File: config.mk
export PLATFORM = asap7
export DESIGN_NAME = au_packetizer_flat
export DESIGN_NICKNAME = d
export VERILOG_FILES = /design/src/rtl/au_packetizer_if.sv /design/src/rtl/au_packetizer.sv /design/src/flat_wrapper.sv
export SDC_FILE = /design/constraint.sdc
export NUM_CORES = 1
export LEC_CHECK = 0
export ABC_AREA = 0
export BUFFER_PORTS_ARGS = -buffer_cell BUFx2_ASAP7_75t_R
export CORE_UTILIZATION = 55
export CORNER = BC
export CTS_CLUSTER_SIZE = 16
export DETAILED_ROUTE_END_ITERATION = 16
export PLACE_DENSITY = 0.77
export SLEW_MARGIN = 20
export SYNTH_ARGS = -nofsm -noshare
export SYNTH_HDL_FRONTEND = slang
export SYNTH_SLANG_ARGS = --single-unit
export TNS_END_PERCENT = 1
File: constraint.sdc
# times in ps, capacitances in fF
create_clock -name clk_i -period 390 [get_ports clk_i]
set_input_delay 58.5 -clock clk_i [delete_from_list [all_inputs] [get_ports clk_i]]
set_output_delay 58.5 -clock clk_i [all_outputs]
set_load 1 [all_outputs]
File: src/rtl/au_packetizer_if.sv
// -----------------------------------------------------------------------------
// au_packetizer_if
// Groups the signals exchanged between the audio packetizer and its neighbours:
// the PCM sample strobe from the decimation filters, the Ethernet transmitter
// handshake, the BRAM write port and the drop counter.
//   slave  : the packetizer side (consumes samples, drives BRAM and eth_start)
//   master : the environment side (filters, transmitter, BRAM)
// Signals:
//   stb_pcm        one-cycle strobe, pcm_l/pcm_r valid
//   pcm_l, pcm_r   signed 16-bit left/right samples
//   eth_busy       transmitter busy
//   eth_start      one-cycle frame start strobe
//   eth_bank       half-buffer the transmitter must read
//   bram_wr_en     BRAM write enable
//   bram_wr_addr   {bank, 7-bit offset}
//   bram_wr_data   write byte
//   drop_cnt       dropped samples plus dropped frames, saturating
// -----------------------------------------------------------------------------
interface au_packetizer_if;
   logic        stb_pcm;
   logic [15:0] pcm_l;
   logic [15:0] pcm_r;
   logic        eth_busy;
   logic        eth_start;
   logic        eth_bank;
   logic        bram_wr_en;
   logic [7:0]  bram_wr_addr;
   logic [7:0]  bram_wr_data;
   logic [7:0]  drop_cnt;

   modport slave (
      input  stb_pcm, pcm_l, pcm_r, eth_busy,
      output eth_start, eth_bank, bram_wr_en, bram_wr_addr, bram_wr_data, drop_cnt
   );

   modport master (
      output stb_pcm, pcm_l, pcm_r, eth_busy,
      input  eth_start, eth_bank, bram_wr_en, bram_wr_addr, bram_wr_data, drop_cnt
   );
endinterface

File: src/rtl/au_packetizer.sv
// -----------------------------------------------------------------------------
// au_packetizer
// Double-buffered audio packetizer. Stereo PCM samples are written into one
// 128-byte half of a 256-byte BRAM while the Ethernet transmitter reads the
// other half. Each half starts with a 14-byte Ethernet header (written once
// after reset), a 2-byte big-endian sequence number, then 4 bytes per sample
// (L lo, L hi, R lo, R hi). A completed half is handed over with a one-cycle
// eth_start and eth_bank naming the half to read.
// Ports:
//   clk_i  system clock
//   rst_i  synchronous active-high reset
//   bus    au_packetizer_if.slave (samples, transmitter handshake, BRAM port,
//          drop counter)
// Build option:
//   AU_PACKETIZER_SEQ_EN  when defined, bytes 14-15 carry a frame sequence
//                         counter; otherwise they are written as 8'h00.
// -----------------------------------------------------------------------------
module au_packetizer #(
   parameter int unsigned SAMPLES_PER_FRAME = 28,
   parameter logic [47:0] DST_MAC           = 48'hFFFF_FFFF_FFFF,
   parameter logic [47:0] SRC_MAC           = 48'h0200_0000_0001,
   parameter logic [15:0] ETHERTYPE         = 16'h88B5
) (
   input  logic             clk_i,
   input  logic             rst_i,
   au_packetizer_if.slave   bus
);

   typedef enum logic [2:0] {
      ST_INIT   = 3'd0,
      ST_IDLE   = 3'd1,
      ST_SAMP   = 3'd2,
      ST_SEQ    = 3'd3,
      ST_COMMIT = 3'd4
   } state_t;

   localparam logic [111:0] HDR      = {DST_MAC, SRC_MAC, ETHERTYPE};
   localparam logic [4:0]   LAST_IDX = 5'(SAMPLES_PER_FRAME - 1);

   // Header byte idx (0..13), MSB-first through the header constant.
   function automatic logic [7:0] hdr_byte(input logic [3:0] idx);
      logic [111:0] s;
      s = HDR >> {4'd13 - idx, 3'b000};
      return s[7:0];
   endfunction

   // Byte k of a {R,L} sample word, giving L lo, L hi, R lo, R hi order.
   function automatic logic [7:0] samp_byte(input logic [31:0] w, input logic [1:0] k);
      logic [31:0] s;
      s = w >> {k, 3'b000};
      return s[7:0];
   endfunction

   // Saturating add of up to two single-event increments.
   function automatic logic [7:0] sat_add(input logic [7:0] cnt, input logic a, input logic b);
      logic [8:0] s;
      s = {1'b0, cnt} + {8'h00, a} + {8'h00, b};
      return s[8] ? 8'hFF : s[7:0];
   endfunction

   state_t      state_q;
   logic [3:0]  init_off_q;
   logic        init_bank_q;
   logic [1:0]  byte_q;        // next byte to emit in SAMP/SEQ; 0 in SAMP = done
   logic [4:0]  sample_cnt_q;
   logic        fill_bank_q;
   logic        pending_q;
   logic [31:0] cap_q;         // capture register, {R, L}
   logic [31:0] work_q;        // sample being written; frees cap_q for the next strobe
   logic        eth_start_q;
   logic        eth_bank_q;
   logic        wr_en_q;
   logic [7:0]  wr_addr_q;
   logic [7:0]  wr_data_q;
   logic [7:0]  drop_q;

   logic [15:0] seq_s;
   logic [6:0]  samp_base_s;
   logic        stb_take_s;
   logic        stb_drop_s;
   logic        seq_last_s;
   logic        commit_ok_s;
   logic        frame_drop_s;

   assign samp_base_s = 7'd16 + {sample_cnt_q, 2'b00};

   // Strobe acceptance and commit decision.
   always_comb begin
      stb_take_s   = 1'b0;
      stb_drop_s   = 1'b0;
      if (bus.stb_pcm) begin
         if ((state_q == ST_INIT) || pending_q) begin
            stb_drop_s = 1'b1;
         end else begin
            stb_take_s = 1'b1;
         end
      end else begin
         stb_take_s = 1'b0;
      end
      // The decision is taken in the last SEQ cycle so eth_start is a
      // registered output that is high during the COMMIT cycle itself.
      seq_last_s   = (state_q == ST_SEQ) && (byte_q == 2'd2);
      commit_ok_s  = seq_last_s && !bus.eth_busy && !eth_start_q;
      frame_drop_s = seq_last_s && !commit_ok_s;
   end

   // Main FSM with registered BRAM/transmitter outputs; outputs for a write
   // cycle are loaded on the edge that enters that cycle.
   always_ff @(posedge clk_i) begin
      if (rst_i) begin
         state_q      <= ST_INIT;
         init_off_q   <= 4'd0;
         init_bank_q  <= 1'b0;
         byte_q       <= 2'd0;
         sample_cnt_q <= 5'd0;
         fill_bank_q  <= 1'b0;
         pending_q    <= 1'b0;
         cap_q        <= 32'h0000_0000;
         work_q       <= 32'h0000_0000;
         eth_start_q  <= 1'b0;
         eth_bank_q   <= 1'b0;
         wr_en_q      <= 1'b0;
         wr_addr_q    <= 8'h00;
         wr_data_q    <= 8'h00;
         drop_q       <= 8'h00;
      end else begin
         wr_en_q     <= 1'b0;
         eth_start_q <= 1'b0;
         drop_q      <= sat_add(drop_q, stb_drop_s, frame_drop_s);

         if (stb_take_s) begin
            pending_q <= 1'b1;
            cap_q     <= {bus.pcm_r, bus.pcm_l};
         end else if (state_q == ST_IDLE) begin
            pending_q <= 1'b0;
         end else begin
            pending_q <= pending_q;
         end

         case (state_q)
            ST_INIT: begin
               if (init_bank_q && (init_off_q == 4'd14)) begin
                  state_q <= ST_IDLE;
               end else begin
                  wr_en_q   <= 1'b1;
                  wr_addr_q <= {init_bank_q, 3'b000, init_off_q};
                  wr_data_q <= hdr_byte(init_off_q);
                  if (!init_bank_q && (init_off_q == 4'd13)) begin
                     init_bank_q <= 1'b1;
                     init_off_q  <= 4'd0;
                  end else begin
                     init_off_q  <= init_off_q + 4'd1;
                  end
               end
            end
            ST_IDLE: begin
               if (pending_q) begin
                  work_q    <= cap_q;
                  wr_en_q   <= 1'b1;
                  wr_addr_q <= {fill_bank_q, samp_base_s};
                  wr_data_q <= cap_q[7:0];
                  byte_q    <= 2'd1;
                  state_q   <= ST_SAMP;
               end else begin
                  state_q   <= ST_IDLE;
               end
            end
            ST_SAMP: begin
               if (byte_q != 2'd0) begin
                  wr_en_q   <= 1'b1;
                  wr_addr_q <= {fill_bank_q, samp_base_s + {5'b00000, byte_q}};
                  wr_data_q <= samp_byte(work_q, byte_q);
                  byte_q    <= byte_q + 2'd1;
               end else if (sample_cnt_q == LAST_IDX) begin
                  sample_cnt_q <= sample_cnt_q + 5'd1;
                  wr_en_q      <= 1'b1;
                  wr_addr_q    <= {fill_bank_q, 7'd14};
                  wr_data_q    <= seq_s[15:8];
                  byte_q       <= 2'd1;
                  state_q      <= ST_SEQ;
               end else begin
                  sample_cnt_q <= sample_cnt_q + 5'd1;
                  state_q      <= ST_IDLE;
               end
            end
            ST_SEQ: begin
               if (!seq_last_s) begin
                  wr_en_q   <= 1'b1;
                  wr_addr_q <= {fill_bank_q, 7'd15};
                  wr_data_q <= seq_s[7:0];
                  byte_q    <= 2'd2;
               end else begin
                  if (commit_ok_s) begin
                     eth_start_q <= 1'b1;
                     eth_bank_q  <= fill_bank_q;
                     fill_bank_q <= ~fill_bank_q;
                  end else begin
                     // Transmitter not ready: this bank is simply refilled.
                     fill_bank_q <= fill_bank_q;
                  end
                  state_q <= ST_COMMIT;
               end
            end
            ST_COMMIT: begin
               sample_cnt_q <= 5'd0;
               state_q      <= ST_IDLE;
            end
            default: begin
               state_q     <= ST_INIT;
               init_off_q  <= 4'd0;
               init_bank_q <= 1'b0;
            end
         endcase
      end
   end

`ifdef AU_PACKETIZER_SEQ_EN
   logic [15:0] seq_q;

   // Frame sequence counter: advances once per COMMIT, sent or dropped.
   always_ff @(posedge clk_i) begin
      if (rst_i) begin
         seq_q <= 16'h0000;
      end else if (state_q == ST_COMMIT) begin
         seq_q <= seq_q + 16'h0001;
      end else begin
         seq_q <= seq_q;
      end
   end

   assign seq_s = seq_q;
`else
   assign seq_s = 16'h0000;
`endif

   assign bus.eth_start    = eth_start_q;
   assign bus.eth_bank     = eth_bank_q;
   assign bus.bram_wr_en   = wr_en_q;
   assign bus.bram_wr_addr = wr_addr_q;
   assign bus.bram_wr_data = wr_data_q;
   assign bus.drop_cnt     = drop_q;

endmodule
File: src/flat_wrapper.sv
// flat-port wrapper written by rule: the top's interface ports become plain ports
module au_packetizer_flat 
#(
   parameter int unsigned SAMPLES_PER_FRAME = 28,
   parameter logic [47:0] DST_MAC           = 48'hFFFF_FFFF_FFFF,
   parameter logic [47:0] SRC_MAC           = 48'h0200_0000_0001,
   parameter logic [15:0] ETHERTYPE         = 16'h88B5
)
  (clk_i, rst_i, bus_stb_pcm, bus_pcm_l, bus_pcm_r, bus_eth_busy, bus_eth_start, bus_eth_bank, bus_bram_wr_en, bus_bram_wr_addr, bus_bram_wr_data, bus_drop_cnt);
  au_packetizer_if bus_i ();
  input  logic clk_i;
  input  logic rst_i;
  input wire logic [$bits(bus_i.stb_pcm)-1:0] bus_stb_pcm;
  input wire logic [$bits(bus_i.pcm_l)-1:0] bus_pcm_l;
  input wire logic [$bits(bus_i.pcm_r)-1:0] bus_pcm_r;
  input wire logic [$bits(bus_i.eth_busy)-1:0] bus_eth_busy;
  output wire logic [$bits(bus_i.eth_start)-1:0] bus_eth_start;
  output wire logic [$bits(bus_i.eth_bank)-1:0] bus_eth_bank;
  output wire logic [$bits(bus_i.bram_wr_en)-1:0] bus_bram_wr_en;
  output wire logic [$bits(bus_i.bram_wr_addr)-1:0] bus_bram_wr_addr;
  output wire logic [$bits(bus_i.bram_wr_data)-1:0] bus_bram_wr_data;
  output wire logic [$bits(bus_i.drop_cnt)-1:0] bus_drop_cnt;
  assign bus_i.stb_pcm = bus_stb_pcm;
  assign bus_i.pcm_l = bus_pcm_l;
  assign bus_i.pcm_r = bus_pcm_r;
  assign bus_i.eth_busy = bus_eth_busy;
  assign bus_eth_start = bus_i.eth_start;
  assign bus_eth_bank = bus_i.eth_bank;
  assign bus_bram_wr_en = bus_i.bram_wr_en;
  assign bus_bram_wr_addr = bus_i.bram_wr_addr;
  assign bus_bram_wr_data = bus_i.bram_wr_data;
  assign bus_drop_cnt = bus_i.drop_cnt;
  au_packetizer #(.SAMPLES_PER_FRAME(SAMPLES_PER_FRAME), .DST_MAC(DST_MAC), .SRC_MAC(SRC_MAC), .ETHERTYPE(ETHERTYPE)) u_core (.clk_i(clk_i), .rst_i(rst_i), .bus(bus_i));
endmodule
==> out/qor.yml, run 1 <==
place.gp.congestion: 0.581
netlist_area_um2: 70.7
cts.sink_count: 100
yosysWarningCount: 1
numPortBuffers: 62
async_flop_share_pct: 0
cts_root_buf: "BUFx4"
fill_cells: 683
worstSetupStartpointType: "register"
vias: 4667
maxCapViolations: 0
fmax_ghz: 3.14
design_area_um2: 77.0
ys.flop_type: "DFFHQNx1"
dp_hpwl_um: 858
setup_violations: 0
viasPerCell: 7.00
grt_setup_unrepaired: "false"
use_m4_pct: 2.93
synthCells: 537
clock_latency_ps: 49
period_minus_slack_ps: 318
p_leak_nw: 48.6
worstMarginPinSlew_ps: 186
area_growth_pct: 8.95
cts.repair.resized: 0
start_util_pct: 56.6
fin_cells: 667
pre_cts_ws_ps: 81.4
hold_class: "in -> reg"
final_hold_viol_count: 0
critPathArrivalTime_ps: 354
peakVddDrop_uv: 6650
maxSlewViolCount: 0
status: "finished, final reports clean"
drive_gt1_share_pct: 37.9
core-area_um2: 125
cts_setup_buffers: 0
wl_m3_um: 575
grt_pass1_wl_mm: 1.99
slew_headroom_pct: 41.7
synth_fp_nets: 574
fin_crit_sh_pct: 81.5
hold_slack_ps: 26.8
finalNetCount: 617
dieArea_um2: 178
dp.cells: 651
synth_cell_type_count: 37
use_m3_pct: 16.9
synth_seq_cells: 100
grtUsageTotal_pct: 8.52
drt_pre_antenna_iters: 4
grt_pass1_vias: 4512
worstPathRequired_ps: 426
cts_tree: "built"
p_per_area_nw_per_um2: 11200
power_mw: 0.860
ctsHoldBuffers: 0
final_util_pct: 61.6
antennaDiodeCount: 0
setup_tns_ps: 0
grt_max_degree: 42
dpl_cell_area_um2: 75.0
die_height_um: 13.3
wl_per_cell_um: 1.76
end_kind: "register"
htreeDepth: 3
rows: 41
drt-m2-wl_um: 462
finalWorstSetupSlack_ps: 72.0
worst-setup-path-type: "reg -> reg"
grt_use_m2_pct: 18.3
grt.busiest_layer: "M2"
skew_ps: 3.58
cts_buffers: 9
wirelength_mm: 1.18
ios: 63
cts_max_path_buffers: 2
seq_area_frac_synth_pct: 41.3
drc: 0
m4_length_um: 87
drt_iter0_markers: 183
cp_max_fo: 13
die_x_um: 13.3
drtAntennaViolNets: 0
clk_pin_slew_ps: 21
overflow: 0
avgSynthCellArea_um2: 0.132
-- cell usage in the layout (no fill, tap or decap), types with 4 or more instances in the layout --
| master | n |
|---|---|
| AOI21x1 | 11 |
| OR2x2 | 6 |
| AND3x1 | 13 |
| NAND2x1 | 72 |
| XNOR2x2 | 6 |
| NOR2x1 | 10 |
| AO32x1 | 4 |
| AO21x1 | 20 |
| BUFx2 | 63 |
| OA211x2 | 77 |
| AND2x2 | 16 |
| DFFHQNx1 | 100 |
| OAI21x1 | 20 |
| INVx1 | 67 |
| BUFx3 | 8 |
| AOI211x1 | 8 |
| BUFx4 | 9 |
| OR3x1 | 18 |
| AO221x1 | 6 |
| OA21x2 | 16 |
| OR4x1 | 5 |
| XOR2x2 | 4 |
-- routing by layer --
metal | up-vias | share of wire (%)
M6 | 0 | 0
M1 | 1926 | -
M2 | 2507 | 39
M4 | 53 | 7.4
M7 | - | 0
M3 | 181 | 49
M5 | 0 | 4.3
-- critical path, cell delays in order, from the launching register on --
cell and delay [ps]:
DFFHQNx1 37, BUFx3 23, INVx1 25, AND4x1 32, OA21x2 21, FAx1 24, OR3x1 31, OR2x2 23
OR3x1 30, OR3x1 42, AOI21x1 14
-- synth_stat cells (3+ instances only) --
cell,count,area share [%]
AND2x2,16,2.0
AND3x1,13,1.6
AO21x1,20,2.5
AO221x1,6,1.2
AO32x1,4,0.66
AOI211x1,8,2.0
AOI21x1,11,1.8
BUFx2,27,2.8
BUFx3,6,0.74
BUFx4f,3,0.50
BUFx6f,3,0.62
DFFHQNx1,100,41
INVx1,67,4.1
NAND2x1,72,8.9
NOR2x1,10,1.2
OA211x2,77,13
OA21x2,16,2.3
OAI21x1,20,3.3
OR2x2,6,0.74
OR3x1,19,2.4
OR4x1,5,0.72
OR5x1,3,0.50
XNOR2x2,6,1.4
XOR2x2,4,0.91
-- registers in the layout, summed over array words and instances, names as in the netlist --
| signal | count |
|---|---|
| u_core.work_q | 24 |
| u_core.bus.drop_cnt | 8 |
| u_core.bus.eth_bank | 1 |
| u_core.bus.bram_wr_en | 1 |
| u_core.bus.bram_wr_data | 8 |
| u_core.init_bank_q | 1 |
| u_core.fill_bank_q | 1 |
| u_core.bus.eth_start | 1 |
| u_core.init_off_q | 4 |
| u_core.cap_q | 32 |
| u_core.sample_cnt_q | 5 |
| u_core.pending_q | 1 |
| u_core.bus.bram_wr_addr | 8 |
| u_core.byte_q | 2 |
| u_core.state_q | 3 |
-- path summary, 6_finish.rpt --
kind,start,endpoint,slack [ps],cells after the start
worst min register to register,u_core.bus.drop_cnt[7],u_core.bus.drop_cnt[6],39,1
worst max-delay path,u_core.state_q[1],u_core.bus.drop_cnt[0],72,10
worst min-delay path,bus_pcm_r[5],u_core.cap_q[21],27,2
worst max register to register,u_core.state_q[1],u_core.bus.drop_cnt[0],72,10
-- where the power goes --
part	total (mW)	leakage, nW	switching [mW]	internal (mW)
registers	0.449	16.3	0.0213	0.428
clock network	0.244	1.60	0.125	0.119
logic	0.166	30.6	0.0824	0.0839
total	0.860	48.6	0.229	0.631
-- cells by family (layout without fill, tap and decap cells) --
logic type / count (synthesis) / after routing / synth area share [%]
flops: 100 / 100 / 41.3
xor+xnor: 10 / 10 / 2.27
buf+inv: 109 / 157 / 9.35
compound gates: 168 / 168 / 27.8
simple gates: 149 / 149 / 19.0
fa+ha+maj: 1 / 1 / 0.289
-- cell type report --
cell class	instances	area, µm²	area share, %
multi-input cells	328	34.9	45.4
flip-flops and latches	100	29.2	37.9
repair buffers	72	5.51	7.16
inverters	69	3.06	3.98
well taps	82	2.39	3.11
clock buffers	14	1.81	2.35
clock inverters	2	0.146	0.189
Power figures use the tool's default switching activity.
==> inputs of run 2 (changes only) <==
Clock period 390 ps to 330 ps, I/O delays scaled along.
==> out/qor.yml, run 2 (synthesis gave the netlist of run 1 again) <==
vias: 4759  # +2.0%
drt_iter0_markers: 148  # -19%
cts.repair.resized: 0  # unchanged
register_area_um2: 29.2  # unchanged
period_minus_slack_ps: 298  # -19.5 ps
largest_register_ffs: 32  # unchanged
die_x_um: 13.3  # unchanged
final_common_cell: "DFFHQNx1"
area_growth_pct: 8.52
peakVddDrop_uv: 6570  # -1.2%
core-area_um2: 125  # unchanged
worstSetupStartpointType: "register"
drc: 0  # unchanged
worst-setup-path-type: "reg -> reg"
cts_max_path_buffers: 2  # unchanged
cts_buffers: 9  # unchanged
fmax_ghz: 3.35  # +6.5%
worstMarginPinSlew_ps: 120  # -66.7 ps
reg2reg_depth: 9  # -1
cts.sink_count: 100  # unchanged
pre_cts_ws_ps: 40.6  # -40.8 ps
wl_per_cell_um: 1.81  # +2.8%
status: "finished, final reports clean"
final_hold_viol_count: 0  # unchanged
grt_max_degree: 73  # +74%
overflow: 0  # unchanged
numPortBuffers: 62  # unchanged
reg_top3: "u_core.cap_q: 32 flops, u_core.work_q: 24 flops"
wirelength_mm: 1.21  # +3.0%
crit_buf_inv: 0  # -2
grt_pass1_wl_mm: 1.99  # -0.25%
worstPathRequired_ps: 367  # -59 ps
finalWorstSetupSlack_ps: 31.5  # -40.5 ps
slew_headroom_pct: 62.6  # +21 points
fin_cells: 668  # +0.15%
clock_latency_ps: 50  # about the same
dp.cells: 652  # +0.15%
wl_m3_um: 589  # +2.4%
maxSlewViolCount: 0  # unchanged
hold-path-cell-count: 2  # unchanged
multi_input_area_um2: 34.9  # unchanged
critPathArrivalTime_ps: 335  # -19 ps
cp_top_family: "simple AND/OR/NAND/NOR gates"
path_common_cell: "OR3x1"
maxCapViolations: 0  # unchanged
place.gp.congestion: 0.592  # +1.9%
crit_chain: "NOR2x1 -> AND4x1 -> OA21x2 -> FAx1 -> OR3x1 -> OR2x2 -> OR3x1 -> OR3x1 -> AOI21x1"
crit_slowest_cell: "DFFHQNx1"
p_per_area_nw_per_um2: 12800  # +14%
htreeDepth: 3  # unchanged
min_from: "bus_pcm_r[11]"
ctsHoldBuffers: 0  # unchanged
ios: 63  # unchanged
viasPerCell: 7.12  # +1.8%
end_kind: "register"
rows: 41  # unchanged
setup_violations: 0  # unchanged
fin_crit_sh_pct: 90.4  # +8.9 points
crit-reg2reg-launch: "u_core.state_q[0]"
slowest_delay_ps: 55  # +13 ps
setup_tns_ps: 0  # unchanged
cts_root_buf: "BUFx4"
p_leak_nw: 48.2  # -0.65%
skew_ps: 3.40  # -0.180 ps
start_util_pct: 56.6  # unchanged
cts_setup_buffers: 0  # unchanged
grtUsageTotal_pct: 8.57  # +0.044 points
clk_pin_slew_ps: 22  # about the same
whs_endpoint: "u_core.cap_q[27]"
regToRegSetupSlack_ps: 32  # -40 ps
fill_cells: 660  # -3.4%
regMostFlops: "u_core.cap_q"
drive_gt1_share_pct: 38.1  # +0.11 points
drt_pre_antenna_iters: 4  # unchanged
layout_common_cells: "DFFHQNx1, OA211x2, NAND2x1, INVx1, BUFx2"
cp_max_fo: 7  # -6
dieArea_um2: 178  # unchanged
cts_tree: "built"
worstReg2RegEnd: "u_core.bus.drop_cnt[0]"
die_height_um: 13.3  # unchanged
drt-m2-wl_um: 463  # +0.22%
m4_length_um: 109  # +25%
antennaDiodeCount: 0  # unchanged
grt_setup_unrepaired: "false"
finalNetCount: 618  # +0.16%
hold_class: "in -> reg"
grt_pass1_vias: 4470  # -0.93%
dp_hpwl_um: 873  # +1.7%
drtAntennaViolNets: 0  # unchanged
==> run 2: metal layers <==
| layer | vias to the layer above | track usage, % | part of all wire, % |
|---|---|---|---|
| M7 | - | 0 | 0 |
| M1 | 1928 | - | - |
| M5 | 0 | 3.55 | 4.0 |
| M4 | 49 | 3.16 | 9.0 |
| M6 | 0 | 0 | 0 |
| M2 | 2522 | 18.6 | 38 |
| M3 | 260 | 16.8 | 49 |
==> run 2: worst max path at each step <==
stage / slack, ps / startpoint / cells after the start / to
2_1_floorplan: 35 / u_core.byte_q[0] / 11 / u_core.bus.drop_cnt[0]
3_3_place_gp: 47 / u_core.state_q[0] / 9 / u_core.bus.drop_cnt[0]
3_5_place_dp: 41 / u_core.state_q[0] / 9 / u_core.bus.drop_cnt[0]
4_1_cts: 33 / u_core.state_q[0] / 9 / u_core.bus.drop_cnt[0]
5_1_grt: 24 / u_core.state_q[0] / 9 / u_core.bus.drop_cnt[0]
6_report: 32 / u_core.state_q[0] / 9 / u_core.bus.drop_cnt[0]
==> run 2: final cells by class <==
| cell class | count | area share (%) |
|---|---|---|
| clock buffers | 12 | 1.60 |
| clock inverters | 4 | 0.513 |
| inverters | 69 | 3.99 |
| multi-input cells | 328 | 45.5 |
| flip-flops and latches | 100 | 38.0 |
| well taps | 82 | 3.12 |
| repair buffers | 73 | 7.22 |
==> run 2: where the power goes <==
group	internal (mW)	switching, mW	total (mW)
logic	0.0990	0.0975	0.197
registers	0.505	0.0259	0.531
clock network	0.0934	0.158	0.252
==> run 2: worst register-to-register path: stages (launching register included) <==
cell	delay, ps
DFFHQNx1	55
NOR2x1	16
AND4x1	29
OA21x2	21
FAx1	23
OR3x1	31
OR2x2	23
OR3x1	30
OR3x1	42
AOI21x1	15
==> run 2: metrics by stage <==
step | utilization, % | power (mW) | hold WS (ps) | area [µm²]
finish | 61.4 | 0.979 | 16.9 | 76.7
global route | 61.4 | 1.01 | 13.1 | 76.7
CTS | 61.4 | 0.984 | 15.2 | 76.7
detailed placement | 60.1 | 0.746 | 38.7 | 75.1
global placement | 60.1 | 0.745 | 38.9 | 75.1
floorplan | - | 0.717 | 37.0 | 70.7
==> inputs of run 3 (changes only) <==
Settings changed: RECOVER_POWER set to 100, TNS_END_PERCENT 1 to 10.
==> out/qor.yml, run 3 (synthesis gave the netlist of run 1 again) <==
peakVddDrop_uv: 6570  # about the same
finalNetCount: 618  # unchanged
worstMarginPinSlew_ps: 125  # +5.39 ps
clk_pin_slew_ps: 22  # about the same
vias: 4739  # -0.42%
p_per_area_nw_per_um2: 12800  # +0.15%
ios: 63  # unchanged
cp_max_fo: 18  # +11
grt_max_degree: 73  # unchanged
overflow: 0  # unchanged
drc: 0  # unchanged
cts_root_buf: "BUFx4"
drt_pre_antenna_iters: 4  # unchanged
grtUsageTotal_pct: 8.57  # unchanged
fin_crit_sh_pct: 92.7  # +2.3 points
wirelength_mm: 1.22  # +0.33%
status: "finished, final reports clean"
htreeDepth: 3  # unchanged
regMostFlops: "u_core.cap_q"
crit_chain: "BUFx2 -> INVx1 -> OR3x1 -> OAI21x1 -> NOR2x1 -> AO21x2"
cts.repair.resized: 0  # unchanged
wl_per_cell_um: 1.82  # +0.33%
cts_setup_buffers: 0  # unchanged
drtAntennaViolNets: 0  # unchanged
reg_top3: "u_core.cap_q: 32 flops, u_core.work_q: 24 flops"
p_leak_nw: 47.7  # -1.1%
crit_slowest_cell: "NOR2x1"
antennaDiodeCount: 0  # unchanged
slew_headroom_pct: 60.9  # -1.7 points
cp_top_family: "simple AND/OR/NAND/NOR gates"
final_hold_viol_count: 0  # unchanged
setup_tns_ps: 0  # unchanged
maxSlewViolCount: 0  # unchanged
hold-path-cell-count: 2  # unchanged
drive_gt1_share_pct: 37.7  # -0.34 points
die_x_um: 13.3  # unchanged
final_common_cell: "DFFHQNx1"
fmax_ghz: 3.27  # -2.5%
worst-setup-path-type: "reg -> reg"
dp.cells: 652  # unchanged
power_mw: 0.978  # -0.14%
skew_ps: 3.48  # +0.0825 ps
crit-reg2reg-launch: "u_core.state_q[0]"
crit_buf_inv: 2  # +2
place.gp.congestion: 0.592  # unchanged
hold_class: "in -> reg"
cts_max_path_buffers: 2  # unchanged
area_growth_pct: 8.21
core-area_um2: 125  # unchanged
cts.sink_count: 100  # unchanged
cts_buffers: 9  # unchanged
numPortBuffers: 62  # unchanged
ctsHoldBuffers: 0  # unchanged
fill_cells: 665  # +0.76%
maxCapViolations: 0  # unchanged
period_minus_slack_ps: 306  # +7.53 ps
reg2reg_depth: 6  # -3
path_depth: 6  # -3
dp_hpwl_um: 873  # unchanged
slowest_delay_ps: 75  # +20 ps
grt_pass1_vias: 4470  # unchanged
largest_register_ffs: 32  # unchanged
clock_latency_ps: 50  # about the same
grt_setup_unrepaired: "false"
cts_tree: "built"
die_height_um: 13.3  # unchanged
drt_iter0_markers: 137  # -7.4%
layout_common_cells: "DFFHQNx1, OA211x2, NAND2x1, BUFx2, INVx1"
critPathArrivalTime_ps: 356  # +20 ps
viasPerCell: 7.09  # -0.42%
grt_pass1_wl_mm: 1.99  # unchanged
start_util_pct: 56.6  # unchanged
worstSetupStartpointType: "register"
end_kind: "register"
setup_violations: 0  # unchanged
worstPathRequired_ps: 380  # +13 ps
min_from: "bus_pcm_r[11]"
dieArea_um2: 178  # unchanged
cp-startpoint: "u_core.state_q[0]"
rows: 41  # unchanged
fin_cells: 668  # unchanged
==> run 3: metrics by stage <==
step / util, % / hold slack (ps) / setup WS, ps / cell area (µm²)
after floorplan: - / 37.0 / 35.0 / 70.7
after global placement: 60.1 / 38.9 / 46.5 / 75.1
after detailed placement: 60.1 / 38.7 / 40.6 / 75.1
after CTS: 61.4 / 15.2 / 33.3 / 76.7
after global routing: 61.2 / 13.1 / 17.4 / 76.5
final: 61.2 / 17.0 / 24.0 / 76.5
==> run 3: area by class of cell <==
| cell class | instances | area (µm²) | area share [%] |
|---|---|---|---|
| repair buffers | 73 | 5.39 | 7.05 |
| clock buffers | 12 | 1.22 | 1.60 |
| well taps | 82 | 2.39 | 3.13 |
| multi-input cells | 328 | 34.8 | 45.6 |
| inverters | 69 | 3.06 | 4.00 |
| flip-flops and latches | 100 | 29.2 | 38.1 |
| clock inverters | 4 | 0.394 | 0.515 |
==> run 3: worst paths after layout <==
| path | endpoint | slack, ps |
|---|---|---|
| hold reg to reg | u_core.bus.drop_cnt[6] | 40 |
| setup reg to reg | u_core.bus.bram_wr_addr[6] | 24 |
| hold / removal | u_core.cap_q[27] | 17 |
| setup / recovery | u_core.bus.bram_wr_addr[6] | 24 |
==> run 3: per-layer routing <==
metal / vias to the layer above / track usage, % / wire [µm]
M7: - / 0 / 0
M6: 0 / 0 / 0
M5: 0 / 3.55 / 49
M4: 49 / 3.16 / 103
M3: 238 / 16.8 / 596
M2: 2524 / 18.6 / 466
M1: 1928 / - / -
==> run 3: report_power, final <==
part / internal [mW] / switching [mW] / total, mW / leakage [nW]
Sequential: 0.505 / 0.0260 / 0.531 / 16.3
Clock: 0.0933 / 0.158 / 0.251 / 1.21
Combinational: 0.0985 / 0.0971 / 0.196 / 30.2
